[config.mk]
export PLATFORM = asap7
export DESIGN_NAME = pipeline_alu_vr
export DESIGN_NICKNAME = d
export VERILOG_FILES = /design/src/rtl/pipeline_alu_vr.sv
export SDC_FILE = /design/constraint.sdc
export NUM_CORES = 1
export LEC_CHECK = 0
export BUFFER_PORTS_ARGS = -buffer_cell BUFx4_ASAP7_75t_R
export CORE_UTILIZATION = 45
export CORNER = BC
export CTS_CLUSTER_DIAMETER = 5
export DETAILED_ROUTE_END_ITERATION = 7
export PLACE_DENSITY = 0.7
export SYNTH_ARGS = -nofsm -noshare
export SYNTH_HDL_FRONTEND = slang
export SYNTH_SLANG_ARGS = --single-unit
export TNS_END_PERCENT = 1
[constraint.sdc]
# times in ps, capacitances in fF
create_clock -name clk -period 335 [get_ports clk]
set_input_delay 67 -clock clk [delete_from_list [all_inputs] [get_ports clk]]
set_output_delay 67 -clock clk [all_outputs]
set_load 2 [all_outputs]
[src/rtl/pipeline_alu_vr.sv]
// pipeline_alu_vr: handshaked pipeline computing Q = (A op B) lop C.
// Stage 1 captures operands, stage 2 adds/subtracts, stage 3 applies the
// logic op, and stages 4..DEPTH are pure delay. One global enable stalls
// every stage together. Bubbles are not collapsed.
module pipeline_alu_vr #(
   parameter int WIDTH = 4,
   parameter int DEPTH = 3
) (
   input  logic             clk,
   input  logic             rst,
   input  logic             flush,
   input  logic             in_valid,
   output logic             in_ready,
   input  logic [WIDTH-1:0] A,
   input  logic [WIDTH-1:0] B,
   input  logic [WIDTH-1:0] C,
   input  logic             arith_sub,
   input  logic [1:0]       logic_sel,
   output logic             out_valid,
   input  logic             out_ready,
   output logic [WIDTH-1:0] Q,
   output logic             carry
);

   // Stage 3 plus the delay stages that follow it form the tail.
   localparam int NT = DEPTH - 2;

   // Applies the selected logic op to the arithmetic result.
   function automatic logic [WIDTH-1:0] apply_lop(input logic [WIDTH-1:0] s,
                                                  input logic [WIDTH-1:0] c,
                                                  input logic [1:0]       sel);
      logic [WIDTH-1:0] r;
      case (sel)
         2'b00:   r = s ^ c;
         2'b01:   r = s & c;
         2'b10:   r = s | c;
         2'b11:   r = s;
         default: r = s;
      endcase
      return r;
   endfunction

   logic             en_s;
   logic             accept_s;

   logic             s1_valid_q;
   logic [WIDTH-1:0] s1_a_q;
   logic [WIDTH-1:0] s1_b_q;
   logic [WIDTH-1:0] s1_c_q;
   logic             s1_sub_q;
   logic [1:0]       s1_sel_q;

   logic [WIDTH:0]   s2_sum_d;
   logic             s2_valid_q;
   logic [WIDTH:0]   s2_sum_q;
   logic [WIDTH-1:0] s2_c_q;
   logic [1:0]       s2_sel_q;

   logic [WIDTH-1:0] s3_r_d;
   logic [WIDTH-1:0] t_r_q [NT];
   logic             t_c_q [NT];
   logic             t_v_q [NT];

   // Global enable: shift unless the output holds data the consumer refuses.
   always_comb begin
      en_s     = out_ready | ~out_valid;
      accept_s = in_valid & en_s;
   end

   assign in_ready  = en_s;
   assign out_valid = t_v_q[NT-1];
   assign Q         = t_r_q[NT-1];
   assign carry     = t_c_q[NT-1];

   // Arithmetic and logic results computed from the preceding stage registers.
   always_comb begin
      s2_sum_d = {(WIDTH+1){1'b0}};
      if (s1_sub_q) begin
         s2_sum_d = {1'b0, s1_a_q} - {1'b0, s1_b_q};
      end else begin
         s2_sum_d = {1'b0, s1_a_q} + {1'b0, s1_b_q};
      end
      s3_r_d = apply_lop(s2_sum_q[WIDTH-1:0], s2_c_q, s2_sel_q);
   end

   // Stage 1: operand and mode capture; valid only on an accepted transfer.
   always_ff @(posedge clk or posedge rst) begin
      if (rst) begin
         s1_valid_q <= 1'b0;
         s1_a_q     <= {WIDTH{1'b0}};
         s1_b_q     <= {WIDTH{1'b0}};
         s1_c_q     <= {WIDTH{1'b0}};
         s1_sub_q   <= 1'b0;
         s1_sel_q   <= 2'b00;
      end else if (flush) begin
         s1_valid_q <= 1'b0;
      end else if (en_s) begin
         s1_valid_q <= accept_s;
         s1_a_q     <= A;
         s1_b_q     <= B;
         s1_c_q     <= C;
         s1_sub_q   <= arith_sub;
         s1_sel_q   <= logic_sel;
      end else begin
         s1_valid_q <= s1_valid_q;
      end
   end

   // Stage 2: add/subtract with carry or borrow in the top bit; C and mode delayed.
   always_ff @(posedge clk or posedge rst) begin
      if (rst) begin
         s2_valid_q <= 1'b0;
         s2_sum_q   <= {(WIDTH+1){1'b0}};
         s2_c_q     <= {WIDTH{1'b0}};
         s2_sel_q   <= 2'b00;
      end else if (flush) begin
         s2_valid_q <= 1'b0;
      end else if (en_s) begin
         s2_valid_q <= s1_valid_q;
         s2_sum_q   <= s2_sum_d;
         s2_c_q     <= s1_c_q;
         s2_sel_q   <= s1_sel_q;
      end else begin
         s2_valid_q <= s2_valid_q;
      end
   end

   // Stage 3 and delay stages: logic op result and carry shifted toward the output.
   always_ff @(posedge clk or posedge rst) begin
      if (rst) begin
         for (int i = 0; i < NT; i++) begin
            t_v_q[i] <= 1'b0;
            t_r_q[i] <= {WIDTH{1'b0}};
            t_c_q[i] <= 1'b0;
         end
      end else if (flush) begin
         for (int i = 0; i < NT; i++) begin
            t_v_q[i] <= 1'b0;
         end
      end else if (en_s) begin
         t_v_q[0] <= s2_valid_q;
         t_r_q[0] <= s3_r_d;
         t_c_q[0] <= s2_sum_q[WIDTH];
         for (int i = 1; i < NT; i++) begin
            t_v_q[i] <= t_v_q[i-1];
            t_r_q[i] <= t_r_q[i-1];
            t_c_q[i] <= t_c_q[i-1];
         end
      end else begin
         for (int i = 0; i < NT; i++) begin
            t_v_q[i] <= t_v_q[i];
         end
      end
   end

endmodule

==> metrics.txt, run 1 <==
outcome=finished clean; Internal=~0.00028 W; ant diodes=0; Port Buffers=26; worst-path fanout max=5; Clock Skew=just over 3 ps; most common flop cell mapped by yosys=DFFASRHQNx1; worst reg2reg path depth=9; Post-Syn Area=~27 um^2; Lkg Pwr=roughly 16 nW; Post-route DRC=0; Worst Path Buf+Inv=2; crit-path cells=INVx1 -> NAND2x1 -> XNOR2x2 -> FAx1 -> INVx1 -> FAx1 -> XNOR2x2 -> XNOR2x2 -> AOI21x1; share of layout cells above drive strength 1=a little over a third; DR WL/cell=roughly 1.4 um; fin nets=between 200 and 300; critical path class=register to register; CP max-delay cell=DFFASRHQNx1; Finish-stage setup viols=0; Worst EP required=approximately 360 ps; Crit path top cell by count=XNOR2x2; Clk pwr share=18.1%; Synth async-reset ratio=100%; DRT M2 WL=around 150 um; Max Cap Violations=0; Slew @ Worst Pin=between 200 and 250 ps; row cnt=28; register area share after synthesis=roughly 48%; Simple-Gate Fraction of Synth Area=~17%; post-route worst setup slack=roughly 74 ps; Worst Hold Endpoint=out_valid$_DFFE_PP0P_; clk sink count=34; vias in the first global route=between 1.5k and 2k; Peak Freq=roughly 3800 MHz; largest stage delay on the critical path=~53 ps; slew margin rel.=around 33%; Reg power frac=46.5%; Period minus WS final=approximately 260 ps; Hold Buf Count CTS=0; Synth Instances=around 170; Ports=27; pre-CTS setup slack=just under 80 ps; gr usage total=under 10%; CTS tree=done; CTS root buffer=BUFx2; unrepaired setup endpoints after global routing=no; GP Congestion=roughly 0.50; depth of the CTS H-tree=2; CP arrival=roughly 290 ps; global-route wire length before repair=about 680 um; Initial DRC Count=24; final hold vios=0; die height=9.69 um; Resized Gates After CTS=0; worst hold start=s2_valid_q$_DFFE_PP0P_; hold path cells=1; Compound-Gate Fraction of Synth Area=22.1%; synth unique cells=25; PD cells=approximately 13000 nW/um^2; detail-routed via count per cell=5.78; setup TNS=0 ps; count leader, synth=DFFASRHQNx1; final antenna-violating net count=0; M4 wire length=roughly 41 um; RR Endpoint=s2_sum_q[3]$_DFFE_PP0P_; worst r2r src=s1_b_q[0]$_DFFE_PP0P_; XOR/XNOR Fraction of Synth Area=a little under 5%; count of pins over their slew limit=0; Worst Hold Class=register to register; syn avg cell area=0.155 um^2; drt pass-1 iters=3; synthesized flop and latch total=34; Initial Util=46.2%; M3 wire len=between 150 and 200 um; largest net degree at the start of global routing=35; core box area=~58 um^2; full die area=about 94 um^2; DRT Wirelength=slightly below 400 um; largest family of logic cells by synthesized area=compound AO/OA/AOI/OAI gates; crit path capture type=register; synth top area cells=DFFASRHQNx1 48%, OA21x2 8.4%, NAND2x1 6.3%, AOI21x1 5.7%, AND2x2 3.9%; via count=1654; Synth area leader=DFFASRHQNx1; Peak VDD IR=0.00255 V; Die X=just under 10 um; deepest clock path buffer count=2; # fillers=313; HPWL Detailed=between 200 and 300 um; Clock Latency Late Sink=around 37 ps; Adder-Cell Fraction of Synth Area=1.54%; reg2reg setup slack=between 70 and 80 ps; Switch Pwr=~0.00014 W; area share of the largest cell type after synthesis=~48%; CTS Buf Count=5; commonest cells in the netlist=34 x DFFASRHQNx1, 22 x OA21x2, 19 x NAND2x1, 18 x INVx1, 13 x AOI21x1; setup bufs post-CTS=0; CP Depth=9; combinational power share=35.4%; yosys warns=1; GRT overflow=0; family with the most delay on the worst path=XOR/XNOR gates; critical path startpoint category=register; Final Cycle Share=between 70% and 80%; overall power=~0.00043 W; switching share of power=around 33%; Layout area overhead=21.1%; clock slew at reported path FFs=23 ps
[routing by layer]
layer  vias up  GRT usage (%)  share of wire [%]
M7           -              0                  0
M6           0              0                  0
M5           0           2.16                2.5
M4          15           2.75                 10
M3          77           10.8                 48
M2         923           13.1                 38
M1         639              -                  -
[worst register-to-register path, stage by stage, from the launching register on]
cell         delay (ps)
DFFASRHQNx1          53
INVx1                17
NAND2x1              14
XNOR2x2              29
FAx1                 34
INVx1                19
FAx1                 23
XNOR2x2              26
XNOR2x2              25
AOI21x1               8
[layout by cell type, fill, tap and decap left out, drive strengths merged, types with 6 or more instances in the layout]
master,count
AOI21,13
INV,19
BUF,33
AND2,12
OA21,22
DFFASRHQN,34
OR3,6
TIEHI,34
NAND2,19
[worst max path at each step]
stage,from,endpoint
2_1_floorplan,s1_b_q[0]$_DFFE_PP0P_,s2_sum_q[3]$_DFFE_PP0P_
3_3_place_gp,s1_b_q[0]$_DFFE_PP0P_,s2_sum_q[3]$_DFFE_PP0P_
3_5_place_dp,s1_b_q[0]$_DFFE_PP0P_,s2_sum_q[3]$_DFFE_PP0P_
4_1_cts,s1_b_q[0]$_DFFE_PP0P_,s2_sum_q[3]$_DFFE_PP0P_
5_1_grt,s1_b_q[0]$_DFFE_PP0P_,s2_sum_q[3]$_DFFE_PP0P_
6_report,s1_b_q[0]$_DFFE_PP0P_,s2_sum_q[3]$_DFFE_PP0P_
[cell families after synthesis]
| logic type | after synthesis |
|---|---|
| buffers and inverters | 27 |
| XOR/XNOR | 8 |
| flip-flops | 34 |
| adder cells (fa/ha/maj) | 2 |
| AND/OR/NAND/NOR | 49 |
| other | 1 |
| AO/OA/AOI/OAI | 51 |
[power groups by stage]
stage	Combinational, W	Sequential [W]	Clock (W)
3_5_place_dp	0.000152	0.000203	0
6_report	0.000151	0.000198	0.0000771
5_1_grt	0.000158	0.000200	0.0000823
3_3_place_gp	0.000150	0.000202	0
4_1_cts	0.000152	0.000198	0.0000785
2_1_floorplan	0.000129	0.000196	0
[flip-flops by register name (all words and copies together) (netlist names)]
signal      cells
s1_sel_q        2
s2_sum_q        5
s1_c_q          4
s1_valid_q      1
s2_c_q          4
s1_a_q          4
Q               4
out_valid       1
s1_sub_q        1
s2_sel_q        2
s1_b_q          4
carry           1
s2_valid_q      1
[area by class of cell]
class / count / area (um^2) / share of cell area (%)
Clock buffer: 6 / 0.437 / 1.36
Clock inverter: 1 / 0.0875 / 0.272
Inverter: 18 / 0.787 / 2.45
Multi-Input combinational cell: 110 / 12.1 / 37.7
Sequential cell: 34 / 12.9 / 40.1
Tap cell: 56 / 1.63 / 5.07
Tie cell: 34 / 1.49 / 4.62
Timing Repair Buffer: 27 / 2.74 / 8.52
[through the flow]
step	hold slack [ps]	utilization, %	instance area [um^2]	cells
6_report	39.9	55.9	32.2	286
3_3_place_gp	38.9	55.0	31.7	279
4_1_cts	39.7	55.9	32.2	286
3_5_place_dp	39.5	55.0	31.7	279
2_1_floorplan	37.7	-	28.0	205
5_1_grt	40.3	55.9	32.2	286
Power figures use the tool's default switching activity.
==> run 2, diff against run 1 <==
PLACE_DENSITY = 0.73   (was 0.7)
clock period = 231 ps   (was 335 ps; I/O delays follow)
==> metrics.txt, run 2 (synthesis results as in run 1) <==
outcome=finished clean (unchanged); CTS tree=done (unchanged); Hold WS=22.1 ps (was 39.9 ps); CP arrival=251 ps (was 285 ps); sequential cell area=12.9 um^2 (unchanged); Final Cycle Share=97.6% (was 78.0%); full die area=93.8 um^2 (unchanged); GRT overflow=0 (unchanged); depth of the CTS H-tree=2 (unchanged); CP max-delay cell=DFFASRHQNx1 (unchanged); Clock Skew=2.80 ps (was 3.05 ps); crit-path cells=INVx2 -> NAND2x1 -> XNOR2x2 -> FAx1 -> INVx1 -> FAx1 -> XNOR2x2 -> XNOR2x2 -> AOI21x1 (was INVx1 -> NAND2x1 -> XNOR2x2 -> FAx1 -> INVx1 -> FAx1 -> XNOR2x2 -> XNOR2x2 -> AOI21x1); Initial DRC Count=48 (was 24); Clock Latency Late Sink=37 ps (about the same); Die X=9.69 um (unchanged); crit path capture type=register (unchanged); M4 capacity usage during global routing=2.66% (was 2.75%); critical path startpoint category=register (unchanged); Max Cap Violations=0 (unchanged); pre-CTS setup slack=9.16 ps (was 77.8 ps); clock slew at reported path FFs=24 ps (was 23 ps); Finish-stage setup viols=0 (unchanged); placed cell areas=32.3 um^2 (was 31.7 um^2); fin nets=259 (was 252); post-layout util=57.7% (was 55.9%); Post-route DRC=0 (unchanged); PD cells=20300 nW/um^2 (was 13200 nW/um^2); DRT Wirelength=386 um (was 396 um); Ports=27 (unchanged); commonest non-fill, non-tap cells in the layout=34 x DFFASRHQNx1, 34 x TIEHIx1, 26 x BUFx4 (unchanged); worst hold start=flush (was s2_valid_q$_DFFE_PP0P_); Peak Freq=4440 MHz (was 3830 MHz); Worst Path Buf+Inv=2 (unchanged); worst-path fanout max=3 (was 5); M2 usage=13.2% (was 13.1%); CTS root buffer=BUFx2 (unchanged); global-route wire length before repair=687 um (was 681 um); family with the most delay on the worst path=XOR/XNOR gates (unchanged); detail-routed via count per cell=5.60 (was 5.78); count of pins over their slew limit=0 (unchanged); HPWL Detailed=292 um (was 286 um); deepest clock path buffer count=2 (unchanged); Top reg by flops=s2_sum_q (unchanged); slew margin rel.=75.3% (was 32.5%); Peak VDD IR=0.00369 V (was 0.00255 V); Port Buffers=26 (unchanged); Worst Setup SP=s1_b_q[0]$_DFFE_PP0P_ (unchanged); die height=9.69 um (unchanged); largest stage delay on the critical path=48 ps (was 53 ps); largest net degree at the start of global routing=36 (was 35); worst r2r src=s1_b_q[0]$_DFFE_PP0P_ (unchanged); final hold vios=0 (unchanged); gr usage total=5.95% (was 5.85%); Worst Hold Class=primary input to register (was register to register); via count=1645 (was 1654); Slew @ Worst Pin=79.0 ps (was 216 ps); Lkg Pwr=16.7 nW (was 15.8 nW); critical path class=register to register (unchanged); row cnt=28 (unchanged); Worst EP required=256 ps (was 359 ps); ant diodes=0 (unchanged); Layout area overhead=24.9% (was 21.1%); Crit path top cell by count=XNOR2x2 (unchanged); # fillers=312 (was 313); CTS Buf Count=5 (unchanged); Initial Util=46.2% (unchanged); GR peak layer=M2 (unchanged); setup bufs post-CTS=0 (unchanged); Resized Gates After CTS=0 (unchanged); M3 Usage GRT=11.0% (was 10.8%); post-route worst setup slack=5.56 ps (was 73.7 ps); area of the multi-input gates=12.1 um^2 (unchanged); fin area=33.2 um^2 (was 32.2 um^2); drt pass-1 iters=2 (was 3); vias in the first global route=1594 (was 1531); clk sink count=34 (unchanged); final antenna-violating net count=0 (unchanged); unrepaired setup endpoints after global routing=no (unchanged); share of layout cells above drive strength 1=38.2% (was 35.7%); GP Congestion=0.498 (was 0.503); overall power=0.000672 W (was 0.000426 W); Hold Buf Count CTS=0 (unchanged); core box area=57.6 um^2 (unchanged); max reg flops=5 (unchanged); Period minus WS final=225 ps (was 261 ps); DR WL/cell=1.31 um (was 1.38 um)
[run 2: cell types whose count changed in the layout (fill, tap and decap cells not counted)]
cell    change
BUFx6f      +1
INVx1       -1
BUFx3       +6
BUFx12      +1
INVx2       +1
BUFx2       -1
BUFx8       +1
[run 2: metal layers]
metal  wire, um  vias to the layer above
M2          152                      897
M5           14                        0
M6            0                        0
M3          183                       79
M7            0                        -
M1            -                      654
M4           35                       15
[run 2: report_power, final]
part	internal [W]	total, W	switching, W
Clock	0.0000806	0.000159	0.0000786
Sequential	0.000247	0.000285	0.0000380
Combinational	0.000134	0.000228	0.0000944
[run 2: final timing paths]
path	to	slack, ps	depth (start not counted)
worst max-delay path	s2_sum_q[3]$_DFFE_PP0P_	6	9
worst min-delay path	out_valid$_DFFE_PP0P_	22	2
worst max register to register	s2_sum_q[3]$_DFFE_PP0P_	6	9
worst min register to register	out_valid$_DFFE_PP0P_	40	1
max in group asynchronous	s1_a_q[0]$_DFFE_PP0P_	174	3
min in group asynchronous	s1_a_q[2]$_DFFE_PP0P_	35	3
[run 2: worst reg2reg max path, delay by kind of cell, from the launching register on]
kind	cells	stage delay, ps
AO/OA/AOI/OAI	1	8
flip-flops	1	48
adder cells (fa/ha/maj)	2	43
buffers and inverters	2	26
AND/OR/NAND/NOR	1	10
XOR/XNOR	3	78
[run 2: layout make-up]
class	count	share of cell area (%)
Tap cell	56	4.92
Multi-Input combinational cell	110	36.5
Timing Repair Buffer	34	10.3
Clock buffer	7	2.33
Tie cell	34	4.48
Inverter	18	2.42
Clock inverter	1	0.264
Sequential cell	34	38.8
[run 2: per-stage QoR]
stage,setup TNS [ps],cells
after CTS,0,294
after detailed placement,0,286
after floorplan,-10.9,205
final,0,294
after global placement,0,286
after global routing,0,294
==> run 3, diff against run 2 <==
CORE_UTILIZATION = 40   (was 45)
PLACE_DENSITY = 0.67   (was 0.73)
==> metrics.txt, run 3 (synthesis results as in run 1) <==
unrepaired setup endpoints after global routing=yes (was no); Peak VDD IR=0.00440 V (was 0.00369 V); DRT M2 WL=157 um (was 152 um); overall power=0.000674 W (was 0.000672 W); Clock Skew=2.82 ps (was 2.80 ps); crit-path cells=INVx2 -> NAND2x1 -> XNOR2x2 -> FAx1 -> OR2x2 -> AND2x2 -> NAND3x1 -> AO221x1 -> OA211x2 (was INVx2 -> NAND2x1 -> XNOR2x2 -> FAx1 -> INVx1 -> FAx1 -> XNOR2x2 -> XNOR2x2 -> AOI21x1); critical path class=register to register (unchanged); final antenna-violating net count=0 (unchanged); depth of the CTS H-tree=2 (unchanged); HPWL Detailed=301 um (was 292 um); deepest clock path buffer count=2 (unchanged); clk sink count=34 (unchanged); Post-route DRC=0 (unchanged); core box area=63.4 um^2 (was 57.6 um^2); Final Cycle Share=96.4% (was 97.6%); count of pins over their slew limit=0 (unchanged); Initial DRC Count=57 (was 48); gr usage total=5.38% (was 5.95%); largest stage delay on the critical path=48 ps (about the same); top sig layer=M5 (unchanged); via count=1725 (was 1645); DR WL/cell=1.35 um (was 1.31 um); Worst EP required=257 ps (was 256 ps); GP Congestion=0.508 (was 0.498); max reg flops=5 (unchanged); Lkg Pwr=16.7 nW (about the same); crit path capture type=register (unchanged); share of layout cells above drive strength 1=38.5% (was 38.2%); fin nets=260 (was 259); Worst Hold Class=primary input to register (unchanged); slew margin rel.=76.6% (was 75.3%); clock slew at reported path FFs=24 ps (about the same); M4 wire length=45 um (was 35 um); critical path startpoint category=register (unchanged); worst-path fanout max=3 (unchanged); row cnt=29 (was 28); global-route wire length before repair=710 um (was 687 um); PD cells=20200 nW/um^2 (was 20300 nW/um^2); commonest non-fill, non-tap cells in the layout=34 x DFFASRHQNx1, 34 x TIEHIx1, 26 x BUFx4 (unchanged); family with the most delay on the worst path=simple AND/OR/NAND/NOR gates (was XOR/XNOR gates); GRT overflow=0 (unchanged); CTS tree=done (unchanged); Top reg by flops=s2_sum_q (unchanged); Peak Freq=4490 MHz (was 4440 MHz); ant diodes=0 (unchanged); CTS Buf Count=5 (unchanged); Initial Util=41.9% (was 46.2%); outcome=finished clean (unchanged); CP arrival=249 ps (was 251 ps); Die X=10.2 um (was 9.69 um); full die area=103 um^2 (was 93.8 um^2); die height=10.2 um (was 9.69 um); Clock Latency Late Sink=38 ps (was 37 ps); detail-routed via count per cell=5.81 (was 5.60); drt pass-1 iters=2 (unchanged); Period minus WS final=223 ps (was 225 ps); Port Buffers=26 (unchanged); Hold Buf Count CTS=0 (unchanged); M3 wire len=186 um (was 183 um); Finish-stage setup viols=0 (unchanged); largest net degree at the start of global routing=35 (was 36); post-layout util=52.6% (was 57.7%); Worst Path Buf+Inv=1 (was 2); CP max-delay cell=DFFASRHQNx1 (unchanged); Slew @ Worst Pin=75.0 ps (was 79.0 ps); final hold vios=0 (unchanged); vias in the first global route=1646 (was 1594); Layout area overhead=25.5% (was 24.9%); CTS root buffer=BUFx2 (unchanged); DRT Wirelength=401 um (was 386 um); Max Cap Violations=0 (unchanged); Ports=27 (unchanged)
==> run 3: cell count changes in the layout (fill, tap and decap cells not counted), sizes merged <==
cell and delta:
BUF +1
==> run 3: cell type report <==
class                           count  area [um^2]
Clock buffer                        7        0.773
Tap cell                           58         1.69
Inverter                           18        0.802
Clock inverter                      1       0.0875
Tie cell                           34         1.49
Sequential cell                    34         12.9
Timing Repair Buffer               35         3.50
Fill cell                         333         30.1
Multi-Input combinational cell    110         12.1
==> run 3: where the power goes <==
part	switching, W	internal [W]	total [W]
combinational	0.0000950	0.000134	0.000229
clock	0.0000797	0.0000806	0.000160
sequential	0.0000375	0.000247	0.000284
==> run 3: repair_timing <==
action                                  CTS  global route
endpoints found under the setup margin    0             2
hold endpoints to repair                  0             0
resized for setup                         0             0
setup buffers                             0             0
==> run 3: metrics by stage <==
stage	cells	TNS (ps)	worst slack [ps]	hold slack, ps	area, um^2
final	297	0	8.41	21.3	33.3
after global routing	297	-0.282	-0.282	19.4	33.3
after CTS	297	0	4.98	20.4	33.3
after detailed placement	289	0	7.88	39.4	32.5
after global placement	289	0	10.7	38.5	32.5
after floorplan	205	-10.9	-6.96	37.7	28.0
==> run 3: worst paths after layout <==
path,slack [ps],endpoint,startpoint,cells after the start
setup reg to reg,8,s2_sum_q[4]$_DFFE_PP0P_,s1_b_q[0]$_DFFE_PP0P_,9
min in group asynchronous,36,s1_c_q[1]$_DFFE_PP0P_,rst,3
hold / removal,21,out_valid$_DFFE_PP0P_,flush,2
max in group asynchronous,177,s2_sum_q[4]$_DFFE_PP0P_,rst,3
setup / recovery,8,s2_sum_q[4]$_DFFE_PP0P_,s1_b_q[0]$_DFFE_PP0P_,9
hold reg to reg,39,out_valid$_DFFE_PP0P_,s2_valid_q$_DFFE_PP0P_,1
==> run 3: worst reg2reg max path, stage by stage, from the launching register on <==
cell and delay, ps:
DFFASRHQNx1 48, INVx2 11, NAND2x1 10, XNOR2x2 23
FAx1 19, OR2x2 25, AND2x2 17, NAND3x1 15
AO221x1 24, OA211x2 19
==> run 3: metal layers <==
metal | up-vias | track usage, %
M7 | - | 0
M3 | 85 | 9.85
M1 | 656 | -
M5 | 0 | 1.78
M4 | 17 | 2.84
M2 | 967 | 12.1
M6 | 0 | 0
